**config.mk**
```make
export PLATFORM = ihp-sg13g2
export DESIGN_NAME = stopwatch_ctrl
export DESIGN_NICKNAME = d
export VERILOG_FILES = /design/src/rtl/stopwatch_ctrl.sv
export SDC_FILE = /design/constraint.sdc
export NUM_CORES = 1
export LEC_CHECK = 0
export BUFFER_PORTS_ARGS = -buffer_cell sg13g2_buf_2
export CAP_MARGIN = 20
export CELL_PAD_IN_SITES_DETAIL_PLACEMENT = 0
export CELL_PAD_IN_SITES_GLOBAL_PLACEMENT = 1
export CORE_UTILIZATION = 49
export DETAILED_ROUTE_END_ITERATION = 10
export PLACE_DENSITY = 0.83
export SYNTH_ARGS = -nofsm -noshare
export SYNTH_HDL_FRONTEND = slang
export SYNTH_SLANG_ARGS = --single-unit
```
**constraint.sdc**
```tcl
create_clock -name clk -period 1.6 [get_ports clk]
set_clock_uncertainty 0.15 [all_clocks]
set_input_delay 0.16 -clock clk [delete_from_list [all_inputs] [get_ports clk]]
set_output_delay 0.16 -clock clk [all_outputs]
set_load 0.02 [all_outputs]
```
**src/rtl/stopwatch_ctrl.sv**
```systemverilog
// stopwatch_ctrl: run/pause/lap/clear sequencing for an mm:ss stopwatch plus 4-digit display scan.
module stopwatch_ctrl #(
    parameter int TICK_DIV = 100_000_000,
    parameter int SCAN_DIV = 100_000
) (
    input  logic       clk,
    input  logic       rst_n,
    input  logic       btn_start,
    input  logic       btn_clear,
    input  logic       btn_lap,
    output logic [5:0] disp_sec,
    output logic [5:0] disp_min,
    output logic       running,
    output logic       lap_active,
    output logic       ovf,
    output logic [1:0] digit_sel,
    output logic [3:0] an
);
    localparam int TW = $clog2(TICK_DIV);
    localparam int SW = $clog2(SCAN_DIV);
    typedef enum logic [1:0] {IDLE, RUN, PAUSE, LAP} state_t;
    state_t        state;
    logic [TW-1:0] presc;
    logic [SW-1:0] scan_presc;
    logic [5:0]    sec_cnt, min_cnt, lap_sec, lap_min;
    logic          tick, sec_wrap, min_wrap;
    assign tick       = presc == TW'(TICK_DIV - 1);
    assign sec_wrap   = sec_cnt == 6'd59;
    assign min_wrap   = min_cnt == 6'd59;
    assign running    = state == RUN || state == LAP;
    assign lap_active = state == LAP;
    assign disp_sec   = lap_active ? lap_sec : sec_cnt;
    assign disp_min   = lap_active ? lap_min : min_cnt;
    assign an         = ~(4'b0001 << digit_sel);
    always_ff @(posedge clk or negedge rst_n) begin
        if (!rst_n) begin
            state      <= IDLE;
            presc      <= '0;
            scan_presc <= '0;
            digit_sel  <= 2'd0;
            sec_cnt    <= 6'd0;
            min_cnt    <= 6'd0;
            lap_sec    <= 6'd0;
            lap_min    <= 6'd0;
            ovf        <= 1'b0;
        end else begin
            ovf        <= 1'b0;
            scan_presc <= scan_presc == SW'(SCAN_DIV - 1) ? '0 : scan_presc + SW'(1);
            digit_sel  <= scan_presc == SW'(SCAN_DIV - 1) ? digit_sel + 2'd1 : digit_sel;
            // clear beats start beats lap; a tick coinciding with clear or start is dropped
            if (btn_clear) begin
                state   <= IDLE;
                presc   <= '0;
                sec_cnt <= 6'd0;
                min_cnt <= 6'd0;
                lap_sec <= 6'd0;
                lap_min <= 6'd0;
            end else if (btn_start) begin
                if (state == IDLE || state == PAUSE) begin
                    state <= RUN;
                    presc <= '0;
                end else begin
                    state <= PAUSE;
                end
            end else begin
                if (btn_lap && state == RUN) begin
                    state   <= LAP;
                    lap_sec <= sec_cnt;
                    lap_min <= min_cnt;
                end else if (btn_lap && state == LAP) begin
                    state <= RUN;
                end
                if (running) begin
                    presc <= tick ? '0 : presc + TW'(1);
                    if (tick) begin
                        sec_cnt <= sec_wrap ? 6'd0 : sec_cnt + 6'd1;
                        min_cnt <= !sec_wrap ? min_cnt : min_wrap ? 6'd0 : min_cnt + 6'd1;
                        ovf     <= sec_wrap && min_wrap;
                    end
                end
            end
        end
    end
endmodule

```
Word level (Yosys, flattened, before mapping)

Index checks and enable logic that the tools add are counted.

Bits in registers: 73
Latch bits: 0
RAM bits: 0
Bits in read-only memories: 0
Output and inout bits: 21
Word-level logic and storage cells: 75
Memories: 0

$add $sub $neg: 5
Multiply operators: 0
Divide/modulo/power cells: 0
Magnitude comparators: 0
Equality and inequality tests: 9
Shift operators: 1
Multiplexer cells: 34
Bitwise logic cells: 1
Reduce and logical (&&, ||, !) cells: 16

Operators by type and width:

| operator                | number |
|---|---|
| $mux W27                | 5 |
| $mux W6                 | 19 |
| $add A27 B1 Y27 const B | 1 |
| $eq A27 B27 Y1 const B  | 1 |
| $add A17 B1 Y17 const B | 1 |
| $eq A17 B17 Y1 const B  | 1 |
| $mux W17                | 1 |
| $add A6 B1 Y6 const B   | 2 |
| $eq A6 B6 Y1 const B    | 2 |
| $mux W2                 | 5 |
| $reduce_bool A2 Y1      | 4 |
| $eq A2 B2 Y1 const B    | 2 |
| $mux W1                 | 4 |
| $not A4 Y4              | 1 |
| $reduce_and A2 Y1       | 2 |
| $reduce_and A4 Y1       | 1 |
| $reduce_bool A4 Y1      | 1 |
| $shl A1 B2 Y4 const A   | 1 |
| $logic_and A1 B1 Y1     | 3 |
| $ne A3 B1 Y1 const B    | 1 |
| $reduce_and A3 Y1       | 1 |
| $reduce_bool A3 Y1      | 1 |
| $add A2 B1 Y2 const B   | 1 |
| $eq A2 B1 Y1 const B    | 1 |
| other kinds (3)         | 4 |

Longest topological paths before layout

Gate-level depths: netlist of the first run.

Depth after elaboration: 7
Depth in mapped cells: 9
Mapped depth without buffers: 5

Least setup slack after synthesis of the first run

OpenSTA, ideal clock, no wires.

Path type: flip-flop to flip-flop
From: register presc[19]
To: register min_cnt[5]
Arrival: 1.170 ns
Path slack: 0.142 ns
Cell stages (with the launch flop): 7
Path buffers: 1
Clock period less this slack: 1.458 ns
Path through: dfrbpq_1 or4_1 nor4_1 and4_1 buf_8 nand4_1 a221oi_1

Longest elaborated chain between the ends: 3

RTL lines:

| what                                | RTL line | RTL |
|---|---|---|
| start: declaration                  | 23       | `logic [TW-1:0] presc;` |
| start signal: assignment            | 74       | `presc <= tick ? '0 : presc + TW'(1);` |
| $eq A27 B27 Y1                      | 27       | `assign tick = presc == TW'(TICK_DIV - 1);` |
| $reduce_bool A2 Y1 (no source line) | --       |  |
| $reduce_and A4 Y1 (no source line)  | --       |  |
| end signal: assignment              | 77       | `min_cnt <= !sec_wrap ? min_cnt : min_wrap ? 6'd0 : min_cnt + 6'd1;` |
| end: declaration                    | 25       | `logic [5:0] sec_cnt, min_cnt, lap_sec, lap_min;` |

Every way passes these cells.
A chain may end at the register's enable or synchronous reset.

Worst setup path after layout of the first run

From: register presc[19]
To: register sec_cnt[5]

Longest elaborated chain between the ends: 3

RTL lines:

| what                                | RTL line | RTL |
|---|---|---|
| $eq A27 B27 Y1                      | 27       |  |
| $reduce_bool A2 Y1 (no source line) | --       |  |
| $reduce_and A3 Y1 (no source line)  | --       |  |
| end signal: assignment              | 76       | `sec_cnt <= sec_wrap ? 6'd0 : sec_cnt + 6'd1;` |
| end: declaration                    | 25       |  |

Every way passes these cells.

==> results of run 1 <==
==> cell usage after synthesis, types with 2 or more instances <==
cell / number
xor2_1: 7
nor4_1: 9
xnor2_1: 12
nor3_1: 12
inv_1: 32
mux2_1: 16
and4_1: 8
a21oi_1: 16
nor2_1: 38
nand3_1: 33
or4_1: 7
nand3b_1: 8
nand2b_1: 15
buf_2: 7
nor2b_1: 14
buf_8: 2
nor4_2: 3
nand4_1: 26
buf_4: 4
a21o_1: 4
or2_1: 5
nand2_1: 35
o21ai_1: 28
and3_1: 5
buf_1: 30
or3_1: 3
and2_1: 7
a22oi_1: 26
dfrbpq_1: 73
==> area by class of cell <==
type	count	area, um^2	share of cell area, %
multi-input cells	340	3540	40.8
repair buffers	115	956	11.0
clock buffers	17	392	4.51
flip-flops and latches	73	3580	41.2
clock inverters	7	38.1	0.439
inverters	32	174	2.01
==> worst max-delay path by stage <==
stage                                start                     end  slack [ps]  cells after the start
floorplan            presc[19]$_DFFE_PN0P_  min_cnt[5]$_DFFE_PN0P_         140                      6
global placement     presc[12]$_DFFE_PN0P_  sec_cnt[5]$_DFFE_PN0P_          40                      8
detailed placement   presc[12]$_DFFE_PN0P_  sec_cnt[5]$_DFFE_PN0P_          60                      8
CTS                  presc[12]$_DFFE_PN0P_  sec_cnt[1]$_DFFE_PN0P_          40                      8
global route        sec_cnt[1]$_DFFE_PN0P_  min_cnt[5]$_DFFE_PN0P_        -0.5                      5
finish               presc[19]$_DFFE_PN0P_  sec_cnt[5]$_DFFE_PN0P_          80                      8
==> repair_timing <==
action	in CTS	in global routing
endpoints found under the hold margin	8	0
gates resized for setup	1	7
endpoints found under the setup margin	7	24
setup buffers	0	9
gates cloned	0	0
hold buffers	4	0
pin swaps	0	7
==> placed cells by master (no fill, tap or decap), drive strengths merged, types with 7 or more instances in the layout <==
| cell | netlist | routed |
|---|---|---|
| nand2b | 15 | 15 |
| xor2 | 7 | 7 |
| nor2 | 38 | 38 |
| nor4 | 12 | 12 |
| nand3 | 33 | 33 |
| nor3 | 13 | 13 |
| xnor2 | 12 | 12 |
| nand2 | 35 | 35 |
| buf | 43 | 128 |
| a22oi | 26 | 26 |
| nand4 | 26 | 26 |
| nand3b | 8 | 8 |
| nor2b | 14 | 14 |
| mux2 | 16 | 16 |
| inv | 32 | 39 |
| a21oi | 17 | 17 |
| or4 | 7 | 7 |
| and2 | 7 | 7 |
| o21ai | 28 | 28 |
| and4 | 8 | 8 |
| dfrbpq | 73 | 73 |
==> registers in the layout, indices dropped and copies added, names as in the netlist <==
name,count
ovf,1
lap_min,6
min_cnt,6
scan_presc,17
sec_cnt,6
presc,27
lap_sec,6
digit_sel,2
state,2
==> cell families after synthesis <==
| family | synth area share, % |
|---|---|
| AO/OA/AOI/OAI | 9.94 |
| XOR/XNOR | 3.60 |
| buffers and inverters | 7.32 |
| flip-flops | 46.7 |
| multiplexers | 3.79 |
| AND/OR/NAND/NOR | 28.6 |
==> stage by stage <==
stage | utilization, % | power, W
6_report | 57.7 | 0.00391
5_1_grt | 57.7 | 0.00403
3_5_place_dp | 53.7 | 0.00267
2_1_floorplan | - | 0.00260
3_3_place_gp | 53.7 | 0.00267
4_1_cts | 57.0 | 0.00394
==> power by group <==
group | internal [W] | switching [W]
Sequential | 0.00248 | 0.0000106
Combinational | 0.0000553 | 0.000106
Clock | 0.000765 | 0.000496
==> metal layers <==
layer	wire length [um]	GRT usage [%]
Metal3	5950	11.7
Metal5	0	0
Metal2	6890	18.3
Metal4	346	0
==> summary.md, run 1 <==
| Metric | Value |
|---|---|
| FILL cells | `785` |
| Unique masters post-synth | `32` |
| PortBufs | `25` |
| Tcrit/Tclk final | `95.3%` |
| Final slew viol count | `0` |
| Kind of critical path | `flip-flop to flip-flop` |
| Slowest-stage cell, CP | `or4_1` |
| Status | `finished with violations` |
| Core area | `0.0150 mm^2` |
| Pin count of the biggest net entering global routing | `17` |
| Area growth syn-to-layout | `13.4%` |
| Buffers and inverters on the worst path | `3` |
| Final WL | `13,200 um` |
| Violated checks | `max-fanout violations` |
| Crit path DAT | `1580 ps` |
| Vias in the first global route | `3,815` |
| Design Area, Final | `0.00868 mm^2` |
| Remaining antenna violation count after routing | `0` |
| Yosys top cell by area | `dfrbpq_1` |
| Die Span X | `160 um` |
| Max Cap Violations | `0` |
| Total GRT Usage | `7.32%` |
| Setup violators final | `0` |
| CTS root buf | `buf_4` |
| Clock transition at path regs | `30 ps` |
| Worst Reg-to-Reg Cells | `8` |
| Worst flop-to-flop path startpoint | `presc[19]$_DFFE_PN0P_` |
| Net count, final | `584` |
| Worst-margin pin slew | `335 ps` |
| Final Non-Filler Cells | `584` |
| # IOs | `26` |
| Post-route DRC | `0` |
| HP Class | `flip-flop to flip-flop` |
| Mapped Cells | `488` |
| Clock latency on the worst-skew pair | `330 ps` |
| First drt pass iteration count | `4` |
| Core Rows | `32` |
| Placed insts | `547` |
| Critical path endpoint category | `flip-flop` |
| Die area | `0.0256 mm^2` |
| Global-route wire length before repair | `22,500 um` |
| Hold Violations, Final | `0` |
| Leakage power | `445 nW` |
| PD cells | `451 mW/mm^2` |
| CP Data Required Time | `1650 ps` |
| Drt via density | `6.29` |
| Max-fanout violation count | `1` |
| IR drop worst, VDD | `14.3 mV` |
| WL/cell | `22.6 um` |
| Slew margin rel. | `86.6%` |
| Fmax | `0.656 GHz` |
| Via count | `3,676` |
| Synthesized cell area | `0.00766 mm^2` |
| Max incr delay on CP | `240 ps` |
| CTS tree | `built` |
| Period minus WS final | `1520 ps` |
| Tap cells | `0` |
| Fin Setup TNS | `0 ps` |
| Max clock buf depth | `2` |
| CP max FO | `7` |
| HP Start | `scan_presc[1]$_DFF_PN0_` |
| Share of post-route cells with drive strength above 1 | `11.1%` |
| Cell Area, Placed | `0.00808 mm^2` |
| Register area share after synthesis | `46.7%` |
| Startpoint Class | `flip-flop` |
| Worst slack, placed | `58.2 ps` |
| Initial antenna violation count | `0` |
| Crit path cell chain | `or4_1 -> nor4_2 -> buf_2 -> nand4_1 -> buf_2 -> buf_1 -> or4_1 -> a21oi_1` |
| Largest cells by area after synthesis | `dfrbpq_1 (47%), nand3_1 (3.9%), mux2_1 (3.8%), nand4_1 (3.7%), a22oi_1 (3.7%)` |
| Post-route setup slack | `75.2 ps` |
| Syn_nets | `493` |
| Antenna diodes | `0` |
| Initial cell density of the core | `50.9%` |
| R2R setup slack | `80 ps` |
| Num CTS Buffers | `17` |
| Die height | `160 um` |
| Yosys synthesis warning count | `1` |
| Worst Hold Endpoint | `scan_presc[1]$_DFF_PN0_` |
| Hpwl dp | `9920 um` |
| GRT Residual Overflow | `0` |
| Hold_ws | `142 ps` |
| Ys flop type | `dfrbpq_1` |
| Synth top area share | `46.7%` |
| Htree depth | `4` |
| Syn Area/Cell | `15.7 um^2` |
| Clock Sinks | `73` |
| Hold path depth | `1` |
| FF-to-FF End | `sec_cnt[5]$_DFFE_PN0P_` |
| Yosys reg bits | `73` |
| Iteration-0 DRC Markers | `242` |
| RD Place Congestion | `0.495` |
| Family with the most delay on the worst path | `simple AND/OR/NAND/NOR gates` |
Note: power is estimated with default switching activity, not from simulation.
==> inputs of run 2 (changes only) <==
==> constraint.sdc (replaced) <==
create_clock -name clk -period 1.5 [get_ports clk]
set_clock_uncertainty 0.15 [all_clocks]
set_input_delay 0.15 -clock clk [delete_from_list [all_inputs] [get_ports clk]]
set_output_delay 0.15 -clock clk [all_outputs]
set_load 0.02 [all_outputs]
==> run 2 against run 1 <==
The flow finishes with violations (max-fanout violations, negative setup slack). Routed wire length grew 6.9%. Non-clock buffer count is 24 higher. Die area stayed put. Via count grew 4.1%. Clock power up 7%. Hold slack lost 52 ps. Worst setup slack got worse by 89 ps. Power up 6.9%. Clock-buffer cell count is the same.
==> summary.md, run 2 (synthesis results as in run 1) <==
| Metric | Value |
|---|---|
| CP max FO | `6 (-1)` |
| Hpwl dp | `10,300 um (+4.2%)` |
| # IOs | `26 (unchanged)` |
| Footprint of the multi-input gates | `0.00361 mm^2 (+1.9%)` |
| CTS tree | `built` |
| Period minus WS final | `1510 ps (-11.4 ps)` |
| Hold Violations, Final | `0 (unchanged)` |
| HP Start | `btn_start` |
| Slowest-stage cell, CP | `nand4_1` |
| Startpoint Class | `flip-flop` |
| Core area | `0.0150 mm^2 (unchanged)` |
| PortBufs | `25 (unchanged)` |
| Drt via density | `6.29 (about the same)` |
| Violated checks | `max-fanout violations, negative setup slack` |
| Pin count of the biggest net entering global routing | `17 (unchanged)` |
| Slew margin rel. | `90.1% (+3.4 points)` |
| Die Span X | `160 um (unchanged)` |
| Largest register FFs | `27 (unchanged)` |
| Tcrit/Tclk final | `101% (+5.6 points)` |
| Hold_ws | `89.8 ps (-51.8 ps)` |
| Routing usage on Metal3 | `11.3% (-0.41 points)` |
| Via count | `3,827 (+4.1%)` |
| Crit path cell chain | `nand4_1 -> nor4_2 -> buf_2 -> nand4_1 -> buf_4 -> buf_8 -> or4_1 -> a21oi_2` |
| Gr busiest metal | `Metal2` |
| First drt pass iteration count | `4 (unchanged)` |
| Die height | `160 um (unchanged)` |
| Tap cells | `0 (unchanged)` |
| CP Data Required Time | `1560 ps (-90 ps)` |
| Max clock buf depth | `2 (unchanged)` |
| Most flop-heavy register | `presc` |
| Global-route wire length before repair | `23,200 um (+3.0%)` |
| Commonest non-fill, non-tap cell in the layout | `buf_1` |
| Iteration-0 DRC Markers | `211 (-13%)` |
| Post-route setup slack | `-13.4 ps (-88.6 ps)` |
| Die area | `0.0256 mm^2 (unchanged)` |
| Kind of critical path | `flip-flop to flip-flop` |
| Final slew viol count | `0 (unchanged)` |
| Antenna diodes | `0 (unchanged)` |
| Clock latency on the worst-skew pair | `330 ps (about the same)` |
| Max Cap Violations | `0 (unchanged)` |
| FILL cells | `801 (+2.0%)` |
| Cell mode on critical path | `nand4_1` |
| GRT Residual Overflow | `0 (unchanged)` |
| Crit path DAT | `1570 ps (about the same)` |
| WL/cell | `23.2 um (+2.7%)` |
| Status | `finished with violations` |
| Register Area | `0.00358 mm^2 (+0.10%)` |
| Max-fanout violation count | `1 (unchanged)` |
| Worst Hold Endpoint | `presc[7]$_DFFE_PN0P_` |
| Worst-margin pin slew | `249 ps (-85.7 ps)` |
| Share of post-route cells with drive strength above 1 | `13.7% (+2.5 points)` |
| Clock Sinks | `73 (unchanged)` |
| Net count, final | `608 (+4.1%)` |
| RSZ-0062 raised after global routing | `yes` |
| Initial antenna violation count | `0 (unchanged)` |
| Setup violators final | `2 (+2)` |
| HP Class | `primary input to flip-flop` |
| Metal4 Use GR | `0.124% (+0.12 points)` |
| Top Registers | `presc x27, scan_presc x17` |
| Commonest non-fill, non-tap cells in the layout | `buf_1 (91), dfrbpq_1 (70), inv_1 (39), nor2_1 (37), nand3_1 (33)` |
| Remaining antenna violation count after routing | `0 (unchanged)` |
| Total GRT Usage | `7.60% (+0.29 points)` |
| Clock transition at path regs | `30 ps (about the same)` |
| IR drop worst, VDD | `6.95 mV (-51%)` |
| Worst slack, placed | `-41.8 ps (-100 ps)` |
| PD cells | `462 mW/mm^2 (+2.5%)` |
| R2R setup slack | `-10 ps (-90 ps)` |
| Critical path endpoint category | `flip-flop` |
| Num CTS Buffers | `17 (unchanged)` |
| Post-route DRC | `0 (unchanged)` |
| Initial cell density of the core | `50.9% (unchanged)` |
| Htree depth | `4 (unchanged)` |
| Core Rows | `32 (unchanged)` |
| FF-to-FF End | `sec_cnt[5]$_DFFE_PN0P_` |
| Vias in the first global route | `3,820 (+0.13%)` |
| Fmax | `0.661 GHz (+0.75%)` |
| RD Place Congestion | `0.494 (-0.28%)` |
| Metal2 Use GR | `20.1% (+1.7 points)` |
| Worst Reg-to-Reg Cells | `8 (unchanged)` |
| Area growth syn-to-layout | `18.3%` |
| CTS root buf | `buf_4` |
| Worst flop-to-flop path startpoint | `presc[16]$_DFFE_PN0P_` |
| Max incr delay on CP | `210 ps (-30 ps)` |
| Hold path depth | `5 (+4)` |
| Leakage power | `420 nW (-5.6%)` |
| Final WL | `14,100 um (+6.9%)` |
## run 2: critical path: cells and delay by family (launching register included)
family / cells / cell delay [ps]
AOI/OAI and AO/OA: 1 / 70
DFF: 1 / 200
buffers and inverters: 3 / 340
and+or+nand+nor: 4 / 640
## run 2: power breakdown
part	switching [W]	internal, W	total, W
sequential	0.0000103	0.00265	0.00266
clock	0.000529	0.000817	0.00135
combinational	0.000118	0.0000616	0.000180
total	0.000658	0.00352	0.00418
## run 2: worst max path at each step
stage	from	end	slack, ps	cells past startpoint
2_1_floorplan	presc[19]$_DFFE_PN0P_	min_cnt[5]$_DFFE_PN0P_	40	6
3_3_place_gp	presc[19]$_DFFE_PN0P_	sec_cnt[5]$_DFFE_PN0P_	20	8
3_5_place_dp	presc[19]$_DFFE_PN0P_	sec_cnt[5]$_DFFE_PN0P_	-40	8
4_1_cts	presc[11]$_DFFE_PN0P_	sec_cnt[5]$_DFFE_PN0P_	-30	8
5_1_grt	presc[13]$_DFFE_PN0P_	sec_cnt[5]$_DFFE_PN0P_	-90	8
6_report	presc[16]$_DFFE_PN0P_	sec_cnt[5]$_DFFE_PN0P_	-10	8
## run 2: metrics by stage
stage | std cells | setup TNS [ps] | utilization, % | area, um^2 | power (W)
finish | 608 | -16.6 | 60.2 | 9060 | 0.00418
global route | 608 | -997 | 60.2 | 9060 | 0.00432
CTS | 594 | -29.8 | 58.1 | 8740 | 0.00421
detailed placement | 567 | -65.5 | 54.8 | 8240 | 0.00285
global placement | 566 | 0 | 54.8 | 8240 | 0.00285
floorplan | 488 | 0 | - | 7660 | 0.00277
## run 2: final cells by class
cell class,instances,area share [%]
Multi-Input combinational cell,340,39.9
Sequential cell,73,39.5
Inverter,32,1.92
Clock inverter,7,0.421
Timing Repair Buffer,139,13.9
Clock buffer,17,4.33
## run 2: repair_timing
item                                    in CTS  in global routing
pin swaps                                    1                 25
setup buffers                                0                 14
endpoints found under the setup margin      13                 34
resized for setup                            3                 31
hold endpoints to repair                     6                  0
hold buffers                                 3                  0
## run 2: layer usage
layer,wire length (um),part of all wire (%),up-vias
Metal1,-,-,2006
Metal2,7520,53,1712
Metal3,5900,42,109
Metal4,679,4.8,0
Metal5,0,0,-
==> inputs of run 3 (changes only) <==
--- a/config.mk
+++ b/config.mk
@@ -12,6 +12,7 @@
 export CORE_UTILIZATION = 49
 export DETAILED_ROUTE_END_ITERATION = 10
 export PLACE_DENSITY = 0.83
+export SETUP_SLACK_MARGIN = 0.05
 export SYNTH_ARGS = -nofsm -noshare
 export SYNTH_HDL_FRONTEND = slang
 export SYNTH_SLANG_ARGS = --single-unit
==> run 3 against run 2 <==
The run ends with max-fanout violations unresolved. Maximum frequency grew 4.1%. Die area stayed put. Via count up 3.9%. Routed wire length barely moved. Register-to-register slack better by 60 ps. Critical path depth is 1 lower. Clock-buffer cell count is the same. Clock power hardly changed. Sequential share of layout area fell by 0.81 points. Utilization up 1.4 points.
==> summary.md, run 3 (synthesis results as in run 1) <==
| Metric | Value |
|---|---|
| Commonest non-fill, non-tap cells in the layout | `buf_1 (99), dfrbpq_1 (66), inv_1 (39), buf_2 (39), nor2_1 (37)` |
| CTS tree | `built` |
| CP Data Required Time | `1560 ps (about the same)` |
| Net count, final | `626 (+3.0%)` |
| Gr busiest metal | `Metal2` |
| CTS root buf | `buf_4` |
| Die area | `0.0256 mm^2 (unchanged)` |
| Num CTS Buffers | `17 (unchanged)` |
| PD cells | `452 mW/mm^2 (-2.2%)` |
| Commonest non-fill, non-tap cell in the layout | `buf_1` |
| HP Start | `btn_start` |
| Antenna diodes | `0 (unchanged)` |
| Tap cells | `0 (unchanged)` |
| Most flop-heavy register | `presc` |
| Hold_ws | `37.6 ps (-52.1 ps)` |
| Period minus WS final | `1450 ps (-59.6 ps)` |
| Setup violators final | `0 (-2)` |
| RSZ-0062 raised after global routing | `yes` |
| Status | `finished with violations` |
| P_sw | `0.000658 W (about the same)` |
| Fin Setup TNS | `0 ps (+16.6 ps)` |
| Max-fanout violation count | `1 (unchanged)` |
| Core Rows | `32 (unchanged)` |
| Final WL | `14,100 um (about the same)` |
| Sw Ratio | `15.7% (about the same)` |
| Comb power frac | `4.4% (about the same)` |
| HP Class | `primary input to flip-flop` |
| Top Registers | `presc x27, scan_presc x17` |
| Drt via density | `6.35 (+0.93%)` |
| Leakage power | `413 nW (-1.5%)` |
| First drt pass iteration count | `4 (unchanged)` |
| Iteration-0 DRC Markers | `228 (+8.1%)` |
| GRT Residual Overflow | `0 (unchanged)` |
| Worst flop-to-flop path startpoint | `presc[16]$_DFFE_PN0P_` |
| Global-route wire length before repair | `22,800 um (-1.7%)` |
| Internal power | `0.00353 W (about the same)` |
| Critical path launch point | `presc[16]$_DFFE_PN0P_` |
| Routing usage on Metal3 | `11.4% (+0.054 points)` |
| Metal4 Use GR | `0% (-0.12 points)` |
| Final slew viol count | `0 (unchanged)` |
| Startpoint Class | `flip-flop` |
| Remaining antenna violation count after routing | `0 (unchanged)` |
| FILL cells | `778 (-2.9%)` |
| Violated checks | `max-fanout violations` |
| Metal2 Use GR | `19.1% (-0.96 points)` |
| Max Cap Violations | `0 (unchanged)` |
| PortBufs | `25 (unchanged)` |
| IR drop worst, VDD | `8.20 mV (+18%)` |
| Htree depth | `4 (unchanged)` |
| Final Non-Filler Cells | `626 (+3.0%)` |
| Max clock buf depth | `2 (unchanged)` |
| Vias in the first global route | `3,875 (+1.4%)` |
| Hpwl dp | `10,100 um (-2.5%)` |
| Critical path endpoint category | `flip-flop` |
| Total GRT Usage | `7.39% (-0.22 points)` |
| RD Place Congestion | `0.493 (-0.16%)` |
| # IOs | `26 (unchanged)` |
| WL/cell | `22.5 um (-2.9%)` |
| Crit path DAT | `1510 ps (-60 ps)` |
| Fmax | `0.688 GHz (+4.1%)` |
| Hold Violations, Final | `0 (unchanged)` |
| Tcrit/Tclk final | `96.9% (-4.0 points)` |
| Die height | `160 um (unchanged)` |
| Slew margin rel. | `90.4% (+0.30 points)` |
| Die Span X | `160 um (unchanged)` |
| Core area | `0.0150 mm^2 (unchanged)` |
| Placed insts | `568 (+0.18%)` |
| Initial cell density of the core | `50.9% (unchanged)` |
| Initial antenna violation count | `0 (unchanged)` |
| Post-route DRC | `0 (unchanged)` |
| Clock Sinks | `73 (unchanged)` |
| CP max FO | `6 (unchanged)` |
| Area growth syn-to-layout | `21.0%` |
| Clock transition at path regs | `30 ps (about the same)` |
| Clock latency on the worst-skew pair | `330 ps (about the same)` |
| Pin count of the biggest net entering global routing | `17 (unchanged)` |
| Largest register FFs | `27 (unchanged)` |
| Via count | `3,977 (+3.9%)` |
| Share of post-route cells with drive strength above 1 | `16.5% (+2.8 points)` |
| Sequential share of power | `63.4% (about the same)` |
| Part of the power in the clock network | `32.2% (about the same)` |
| Worst-margin pin slew | `242 ps (-7.53 ps)` |
| Kind of critical path | `flip-flop to flip-flop` |
-- run 3: cell types whose count changed in the layout (fill, tap and decap cells not counted) --
| cell | before | now |
|---|---|---|
| nor2b_1 | 14 | 13 |
| nor4_2 | 8 | 9 |
| dfrbpq_2 | 3 | 7 |
| buf_2 | 32 | 39 |
| buf_8 | 24 | 25 |
| and4_2 | 1 | 4 |
| buf_4 | 6 | 8 |
| nor3_1 | 11 | 10 |
| and4_1 | 7 | 4 |
| nor3_2 | 2 | 3 |
| nor4_1 | 4 | 3 |
| buf_1 | 91 | 99 |
| nor2b_2 | 0 | 1 |
| dfrbpq_1 | 70 | 66 |
-- run 3: per-stage QoR --
stage | setup WS (ps) | total power [W] | util, % | area, um^2
final | 46.2 | 0.00418 | 61.6 | 9270
after global placement | 28.6 | 0.00285 | 54.9 | 8250
after global routing | -57.3 | 0.00430 | 61.6 | 9270
after detailed placement | -17.8 | 0.00285 | 54.9 | 8250
after CTS | 32.9 | 0.00420 | 59.3 | 8920
after floorplan | 74.3 | 0.00277 | - | 7670
-- run 3: layer usage --
layer	share of wire (%)	vias to the layer above	wire length, um
Metal3	43	121	5990
Metal5	0	-	0
Metal1	-	2041	-
Metal4	3.8	0	531
Metal2	54	1815	7570
-- run 3: timing repair --
action	4_1_cts	5_1_grt
hold buffers	3	0
pin swaps	9	39
hold endpoints to repair	6	0
setup buffers	19	13
cloned	0	0
resized for setup	8	45
endpoints found under the setup margin	23	35
-- run 3: power by group through the flow --
stage                     Clock (W)  Sequential [W]  Combinational (W)
after detailed placement          0         0.00268           0.000173
after floorplan                   0         0.00268          0.0000887
after CTS                   0.00137         0.00265           0.000182
after global routing        0.00144         0.00265           0.000206
after global placement            0         0.00268           0.000168
final                       0.00135         0.00265           0.000184
-- run 3: layout make-up --
type / count / area (um^2) / area share [%]
clock buffer: 17 / 392 / 4.23
clock inverter: 7 / 38.1 / 0.411
inverter: 32 / 174 / 1.88
multi-input combinational: 340 / 3640 / 39.3
sequential: 73 / 3590 / 38.7
timing repair buffer: 157 / 1440 / 15.5
-- run 3: worst paths after layout --
kind | slack, ps | depth (start not counted) | endpoint
worst max-delay path | 50 | 7 | min_cnt[0]$_DFFE_PN0P_
worst min-delay path | 40 | 4 | presc[0]$_DFFE_PN0P_
worst max register to register | 50 | 7 | min_cnt[0]$_DFFE_PN0P_
worst min register to register | 140 | 1 | scan_presc[3]$_DFF_PN0_
max in group asynchronous | 430 | 4 | state[1]$_DFFE_PN0P_
min in group asynchronous | 280 | 2 | presc[26]$_DFFE_PN0P_
-- run 3: worst max-delay path, cell delays in order, from the launching register on --
cell,delay (ps)
dfrbpq_2,200
nand4_1,140
buf_1,110
nor4_2,170
and4_2,270
buf_1,100
nand2_2,60
mux2_1,150
